## src/rtl/seq_mul_pkg.sv

```systemverilog
// Shared types and helpers for the iterative multiply/accumulate engine.
package seq_mul_pkg;

   typedef enum logic [1:0] {
      IDLE = 2'd0,
      RUN  = 2'd1,
      DONE = 2'd2
   } state_t;

   // Counter must hold values 0..WIDTH/K inclusive.
   function automatic int unsigned cnt_width(input int unsigned width, input int unsigned k);
      return $clog2(width / k + 1);
   endfunction

endpackage

```

## src/rtl/seq_mul_step.sv

```systemverilog
// Combinational partial-product generator: |a| times a K-bit multiplier slice.
module seq_mul_step #(
   parameter int unsigned WIDTH = 8,
   parameter int unsigned K     = 1
) (
   input  logic [WIDTH-1:0]   a_mag,
   input  logic [K-1:0]       slice,
   output logic [WIDTH+K-1:0] pp_c
);

   localparam int unsigned PPW = WIDTH + K;

   always_comb begin
      pp_c = '0;
      for (int unsigned i = 0; i < K; i++) begin
         if (slice[i]) pp_c = pp_c + (PPW'(a_mag) << i);
      end
   end

endmodule

```

## src/rtl/seq_array_multiplier.sv

```systemverilog
// Iterative signed/unsigned multiplier with optional running accumulator,
// retiring BITS_PER_CYCLE multiplier bits per clock.
module seq_array_multiplier
   import seq_mul_pkg::*;
#(
   parameter int unsigned WIDTH          = 8,
   parameter int unsigned BITS_PER_CYCLE = 1,
   parameter int unsigned ACC_W          = 2 * WIDTH + 4
) (
   input  logic               clk,
   input  logic               rst,
   input  logic               in_valid,
   output logic               in_ready,
   input  logic [WIDTH-1:0]   a,
   input  logic [WIDTH-1:0]   b,
   input  logic               is_signed,
   input  logic               acc_en,
   input  logic               acc_clr,
   output logic               out_valid,
   input  logic               out_ready,
   output logic [2*WIDTH-1:0] product,
   output logic [ACC_W-1:0]   acc_out
);

   localparam int unsigned K  = BITS_PER_CYCLE;
   localparam int unsigned N  = WIDTH / K;
   localparam int unsigned CW = cnt_width(WIDTH, K);
   localparam int unsigned PW = 2 * WIDTH;
   localparam int unsigned SW = $clog2(PW);

   state_t            state, state_next;
   logic [WIDTH-1:0]  a_mag, b_mag;
   logic              sign_q, signed_q, acc_en_q;
   logic [PW-1:0]     partial;
   logic [CW-1:0]     count;

   logic [WIDTH+K-1:0] step_pp_c;
   logic [SW-1:0]      shamt_c;
   logic [PW-1:0]      partial_nxt_c, prod_fix_c;
   logic signed [PW-1:0] prod_s_c;
   logic [ACC_W-1:0]   prod_ext_c;
   logic               last_c;

   seq_mul_step #(.WIDTH(WIDTH), .K(K)) u_step (
      .a_mag (a_mag),
      .slice (b_mag[K-1:0]),
      .pp_c  (step_pp_c)
   );

   // Partial-product accumulation and final sign fix-up / extension.
   always_comb begin
      shamt_c       = SW'(count) * SW'(K);
      partial_nxt_c = partial + (PW'(step_pp_c) << shamt_c);
      last_c        = (count == CW'(N - 1));
      prod_fix_c    = sign_q ? (~partial_nxt_c + PW'(1)) : partial_nxt_c;
      prod_s_c      = $signed(prod_fix_c);
      if (signed_q) prod_ext_c = ACC_W'(prod_s_c);
      else          prod_ext_c = ACC_W'(prod_fix_c);
   end

   always_ff @(posedge clk) begin
      if (rst) state <= IDLE;
      else     state <= state_next;
   end

   always_comb begin
      state_next = state;
      case (state)
         IDLE:    if (in_valid)  state_next = RUN;
         RUN:     if (last_c)    state_next = DONE;
         DONE:    if (out_ready) state_next = IDLE;
         default: state_next = IDLE;
      endcase
   end

   // Operand registers, iteration counter, outputs and accumulator.
   always_ff @(posedge clk) begin
      if (rst) begin
         in_ready  <= 1'b1;
         out_valid <= 1'b0;
         a_mag     <= '0;
         b_mag     <= '0;
         sign_q    <= 1'b0;
         signed_q  <= 1'b0;
         acc_en_q  <= 1'b0;
         partial   <= '0;
         count     <= '0;
         product   <= '0;
         acc_out   <= '0;
      end else begin
         in_ready  <= (state_next == IDLE);
         out_valid <= (state_next == DONE);
         case (state)
            IDLE: begin
               if (acc_clr) acc_out <= '0;
               if (in_valid) begin
                  a_mag    <= (is_signed && a[WIDTH-1]) ? (~a + WIDTH'(1)) : a;
                  b_mag    <= (is_signed && b[WIDTH-1]) ? (~b + WIDTH'(1)) : b;
                  sign_q   <= is_signed & (a[WIDTH-1] ^ b[WIDTH-1]);
                  signed_q <= is_signed;
                  acc_en_q <= acc_en;
                  partial  <= '0;
                  count    <= '0;
               end
            end
            RUN: begin
               partial <= partial_nxt_c;
               b_mag   <= b_mag >> K;
               count   <= count + CW'(1);
               if (last_c) begin
                  product <= prod_fix_c;
                  if (acc_en_q) acc_out <= acc_out + prod_ext_c;
               end
            end
            default: ;
         endcase
      end
   end

endmodule

```

## config.mk

```make
export PLATFORM = ihp-sg13g2
export DESIGN_NAME = seq_array_multiplier
export DESIGN_NICKNAME = d
export VERILOG_FILES = /design/src/rtl/seq_mul_pkg.sv /design/src/rtl/seq_mul_step.sv /design/src/rtl/seq_array_multiplier.sv
export SDC_FILE = /design/constraint.sdc
export NUM_CORES = 1
export LEC_CHECK = 0
export BUFFER_PORTS_ARGS = -buffer_cell sg13g2_buf_1
export CAP_MARGIN = 20
export CORE_UTILIZATION = 35
export CTS_CLUSTER_SIZE = 4
export DETAILED_ROUTE_END_ITERATION = 12
export SETUP_SLACK_MARGIN = 0.3
export SYNTH_ARGS = -nofsm -noshare
export SYNTH_HDL_FRONTEND = slang
export SYNTH_SLANG_ARGS = --single-unit
export TNS_END_PERCENT = 1
```

## constraint.sdc

```tcl
create_clock -name clk -period 4.2 [get_ports clk]
set_clock_uncertainty 0.1 [all_clocks]
set_input_delay 1.26 -clock clk [delete_from_list [all_inputs] [get_ports clk]]
set_output_delay 1.26 -clock clk [all_outputs]
set_load 0.01 [all_outputs]
```

==> results of run 1 <==
## logic make-up after synthesis
group,count (synthesis)
xor+xnor,58
compound gates,265
simple gates,471
mux,20
other cells,1
buf+inv,145
flops,78
## what timing repair did
action                                  in CTS  in global routing
setup buffers                               21                 48
endpoints found under the setup margin       8                  9
pin swaps                                   17                 39
resized for setup                            8                 37
## final cells by class
type                    instances  area [um2]  area share [%]
flip-flops and latches         78        3830            24.6
repair buffers                229        1760            11.3
tie cells                      78         566            3.64
clock buffers                  17         749            4.82
multi-input cells             814        8400            54.0
clock inverters                 2        10.9          0.0700
inverters                      44         243            1.56
## power breakdown
part	switching (mW)	internal, mW
Combinational	0.117	0.0724
Clock	0.263	0.572
Sequential	0.0125	1.03
## metrics by stage
stage / area [um2] / power (mW) / utilization [%]
floorplan: 13900 / 1.18 / -
global placement: 14100 / 1.22 / 37.5
detailed placement: 14100 / 1.22 / 37.5
CTS: 15000 / 2.06 / 40.1
global route: 15600 / 2.12 / 41.5
finish: 15600 / 2.06 / 41.5
## worst max-delay path: stages (launching register included)
cell	delay [ps]
dfrbpq_2	210
nor2b_2	160
buf_1	100
nand4_1	140
a221oi_1	190
buf_2	140
a22oi_1	70
a221oi_1	230
nor2_2	80
buf_2	100
a22oi_1	100
xor2_1	230
buf_1	180
nand2_1	70
o21ai_1	80
buf_1	120
o21ai_1	70
and3_2	140
or2_1	140
a21o_1	160
nand4_1	90
buf_2	100
nand4_1	270
and3_1	170
or4_1	210
or4_1	160
o21ai_1	40
## placed cells by master, fill, tap and decap left out, types with 10 or more instances in the layout
cell type and count:
buf_1 204, nor2_1 139, o21ai_1 80, a21oi_1 79, tiehi 78, nand2_1 77
dfrbpq_1 73, a22oi_1 50, nand3_1 48, inv_1 44, xnor2_1 36, nor3_1 32
and2_1 27, a221oi_1 24, nand4_1 23, xor2_1 22, buf_2 21, a21o_1 19
and3_1 16, buf_16 16, mux2_1 13, or2_1 13, nand2b_1 13, a21oi_2 11
and4_1 11, nand3b_1 10, nor4_1 10
## final timing paths
kind	startpoint	depth (start not counted)	endpoint
max	b_mag[0]$_SDFFE_PP0P_	26	acc_out[16]$_SDFFE_PP0P_
min	product[15]$_SDFFE_PP0P_	2	product[15]$_SDFFE_PP0P_
max reg2reg	b_mag[0]$_SDFFE_PP0P_	26	acc_out[16]$_SDFFE_PP0P_
min reg2reg	product[15]$_SDFFE_PP0P_	2	product[15]$_SDFFE_PP0P_
## state kept, by name, summed over array words and instances, names as in the netlist
name      flops
acc_out      20
partial      16
product      16
a_mag         8
b_mag         8
count         4
state         2
acc_en_q      1
in_ready      1
sign_q        1
signed_q      1
## metal layers
layer / up-vias / wire length (um) / GRT usage (%)
Metal5: - / 5 / 0
Metal4: 4 / 1360 / 0.0414
Metal3: 248 / 14400 / 13.1
Metal2: 3685 / 15400 / 18.0
Metal1: 4071 / - / -
==> metrics.txt, run 1 <==
status=finished, violations left; failing checks=max-fanout violations; Yosys top cell area share=28.7%; synthesized cell area=0.0133 mm2; main combinational cell family by area after synthesis=simple AND/OR/NAND/NOR gates; critical path endpoint category=register; Final Hold Viols=0; top cells by count, synth=nor2_1 (141), a21oi_1 (85), o21ai_1 (80), nand2_1 (79), dfrbpq_1 (78); IO Pins=61; first-pass GRT wire length=48,000 um; Vias=8,008; final worst slack=210 ps; register area share after synthesis=28.7%; Hold Buf Count CTS=0; Area contributors post-synth=dfrbpq_1 (29%), nor2_1 (7.7%), a21oi_1 (5.8%), o21ai_1 (5.5%), nand2_1 (4.3%); RSZ-0062 raised after global routing=yes; dpl hpwl=24,000 um; Setup TNS=0 ps; clock latency on the worst-skew pair=310 ps; fillcell total=2,410; CTS tree=built; antenna-violating nets left=0; Pleak=1430 nW; period utilisation layout=95.0%; Slew HR=78.3%; vias in the first global route=7,647; CP Data Arrival Time=4060 ps; die width=230 um; mux cell area share after synthesis=3.50%; critical path peak fanout=5; pwr dens=133 mW/mm2; All-Layer GR Usage=7.66%; post-synthesis simple-gate area fraction=31.7%; reg-to-reg slack, setup=210 ps; Via density=6.35; Post-Syn Instances=1,038; Avg WL per Cell=24.7 um; Std-Cell Rows=51; Worst Hold Class=reg -> reg; drc violations=0; crit start category=register; Final Non-Filler Cells=1,262; max_cap viols=0; Inst Count DP=1,174; top-count cell post-synth=nor2_1; Die Ht=230 um; clock net sink count=78; pin count of the biggest net entering global routing=17; post-synthesis xor/xnor area fraction=6.33%; syn_area_per_cell=12.8 um2; Min Hold Slack=200 ps; fin. max-slew vios=0; Worst Path Required=4270 ps; count of cell types in the netlist=43; max-fanout violation count=1; Initial Utilization=35.5%; largest area contributor in the netlist=dfrbpq_1; Slew @ Worst Pin=543 ps; maximum VDD drop=2720 uV; Die ar.=0.0529 mm2; pre-CTS WS=-56.9 ps; number of nets in the layout=1,285; Starting DRT DRC Count=528; Tap Count=0; CTS Buf Count=17; Reg clk slew, reported paths=30 ps; DR pass1 iterations=5; Root Driver=buf_8; Final GP Congestion=0.527; Final min period=3990 ps; #FFs+latches synth=78; critical path type=reg -> reg; initial antenna violation count=0; P&R area growth vs syn=16.9%; Most used DFF post-synth=dfrbpq_1; # diodes=0; H-tree depth=4; Max Freq=251 MHz; GRT overflow=0; share of cells above drive strength 1=7.53%; Synth Warn #=1; Final Routed Wirelength=31,200 um; CTS Buffer Depth=2; final setup vio count=0; core area=0.0375 mm2; IO buf count=60; Compound-Gate Fraction of Synth Area=20.5%
Note: power is estimated with default switching activity, not from simulation.
==> run 2, diff against run 1 <==
- SETUP_SLACK_MARGIN: 0.3 -> unset
==> run 2 against run 1 <==
  * The flow still finishes with violations (max-fanout violations)
  * Final area decreased by 1.3%
  * Via count increased by 0.20%
  * Count of clock-buffer cells in the layout unchanged
  * Critical path depth increased by 1
  * Non-clock buffer count decreased by 17
  * Sequential share of layout area increased by 0.32 points
  * Wire length decreased by 1.2%
  * First-iteration DRC count increased by 0.76%
  * Hold slack about the same
  * Final cell count decreased by 1.3%
  * Largest cell class unchanged
==> metrics.txt, run 2 (synthesized netlist as in run 1, its figures left out) <==
Final GP Congestion=0.527 (unchanged); max-fanout violation count=1 (unchanged); core area=0.0375 mm2 (unchanged); P&R area growth vs syn=15.4%; Starting DRT DRC Count=532 (+0.76%); CTS Buffer Depth=2 (unchanged); number of nets in the layout=1,268 (-1.3%); maximum VDD drop=2740 uV (+0.67%); initial antenna violation count=0 (unchanged); Avg WL per Cell=24.8 um (+0.19%); IO Pins=61 (unchanged); die width=230 um (unchanged); clock net sink count=78 (unchanged); All-Layer GR Usage=7.56% (-0.10 points); H-tree depth=4 (unchanged); commonest non-fill, non-tap cell in the layout=buf_1; share of cells above drive strength 1=6.43% (-1.1 points); Tap Count=0 (unchanged); Final min period=4040 ps (+48.1 ps); Slew @ Worst Pin=510 ps (-33.3 ps); pre-CTS WS=-56.9 ps (unchanged); Die Ht=230 um (unchanged); critical path endpoint category=register; CP Data Arrival Time=4120 ps (+60 ps); critical path peak fanout=7 (+2); final setup vio count=0 (unchanged); Placed Area=0.0141 mm2 (unchanged); fin. max-slew vios=0 (unchanged); Vias=8,024 (+0.20%); pwr dens=134 mW/mm2 (+1.1%); fillcell total=2,387 (-0.95%); first-pass GRT wire length=47,400 um (-1.3%); status=finished, violations left; Top reg by flops=acc_out; Reg clk slew, reported paths=30 ps (about the same); commonest non-fill, non-tap cells in the layout=buf_1 (190), nor2_1 (140), a21oi_1 (85), o21ai_1 (80), nand2_1 (79); CTS tree=built; max reg flops=20 (unchanged); Final Non-Filler Cells=1,245 (-1.3%); final worst slack=162 ps (-48.1 ps); Slew HR=79.7% (+1.3 points); Worst Hold Class=reg -> reg; drc violations=0 (unchanged); Setup TNS=0 ps (unchanged); Die ar.=0.0529 mm2 (unchanged); CTS Buf Count=17 (unchanged); biggest regs=acc_out: 20 flops, partial: 16 flops, product: 16 flops; Max Freq=248 MHz (-1.2%); Via density=6.44 (+1.6%); Final Routed Wirelength=30,900 um (-1.2%); Min Hold Slack=200 ps (+0.0780 ps); crit start category=register; clock latency on the worst-skew pair=310 ps (about the same); overall power=2.06 mW (-0.22%); Initial Utilization=35.5% (unchanged); failing checks=max-fanout violations; # diodes=0 (unchanged); Inst Count DP=1,174 (unchanged); DR pass1 iterations=5 (unchanged); dpl hpwl=24,000 um (unchanged); final instance area=0.0154 mm2 (-1.3%); GRT overflow=0 (unchanged); Std-Cell Rows=51 (unchanged); vias in the first global route=7,579 (-0.89%); Worst Path Required=4280 ps (about the same); Pleak=1440 nW (+1.1%); max_cap viols=0 (unchanged); IO buf count=60 (unchanged); period utilisation layout=96.1% (+1.1 points); Final Core Density=41.0% (-0.54 points); pin count of the biggest net entering global routing=17 (unchanged); Final Hold Viols=0 (unchanged); critical path type=reg -> reg; antenna-violating nets left=0 (unchanged); Root Driver=buf_8
[run 2: cell types whose count changed in the layout (fill, tap and decap cells not counted)]
cell / delta
buf_1: -14
a21o_2: -1
nand2_2: -2
nor2_1: +1
nor4_2: -2
nand2_1: +2
nor2_2: -1
buf_4: -1
a21o_1: +1
buf_2: -2
a21oi_2: -6
a21oi_1: +6
nor4_1: +2
[run 2: worst paths after layout]
path | start | endpoint | slack [ps] | cells after the start
setup / recovery | b_mag[0]$_SDFFE_PP0P_ | acc_out[19]$_SDFFE_PP0P_ | 160 | 27
setup reg to reg | b_mag[0]$_SDFFE_PP0P_ | acc_out[19]$_SDFFE_PP0P_ | 160 | 27
hold / removal | product[15]$_SDFFE_PP0P_ | product[15]$_SDFFE_PP0P_ | 200 | 2
hold reg to reg | product[15]$_SDFFE_PP0P_ | product[15]$_SDFFE_PP0P_ | 200 | 2
[run 2: critical path, stage by stage, from the launching register on]
cell	delay, ps
dfrbpq_2	210
nor2b_2	210
buf_2	160
a221oi_1	80
buf_2	120
nor3_2	170
and2_1	170
nor4_2	60
a22oi_1	150
nand3b_1	150
buf_1	100
and3_1	150
nand2b_1	60
a221oi_1	160
buf_2	130
buf_1	120
and3_1	140
a21oi_2	60
xor2_1	100
buf_2	120
a21oi_2	90
nand4_1	230
and3_2	180
a221oi_1	190
buf_1	160
nand2_2	70
a221oi_1	140
nand3b_1	90
[run 2: timing repair]
action / CTS / global route
setup buffers: 4 / 48
hold buffers: 0 / 0
resized for setup: 0 / 34
pin swaps: 3 / 38
setup endpoints to repair: 4 / 7
[run 2: power by group]
part           total (mW)  internal (mW)  switching (mW)
logic               0.186         0.0711           0.115
clock network       0.833          0.572           0.260
registers            1.04           1.03          0.0127
[run 2: cell type report]
cell class	instances	area [um2]	area share, %
Multi-Input combinational cell	814	8330	54.3
Clock buffer	17	749	4.88
Inverter	44	243	1.58
Tie cell	78	566	3.69
Sequential cell	78	3830	24.9
Clock inverter	2	10.9	0.0709
Timing Repair Buffer	212	1620	10.6
[run 2: layer usage]
| metal | global-route usage [%] | routed length, um | vias up |
|---|---|---|---|
| Metal1 | - | - | 4038 |
| Metal5 | 0 | 21 | - |
| Metal2 | 17.6 | 15000 | 3724 |
| Metal3 | 13.0 | 14500 | 254 |
| Metal4 | 0.0414 | 1340 | 8 |
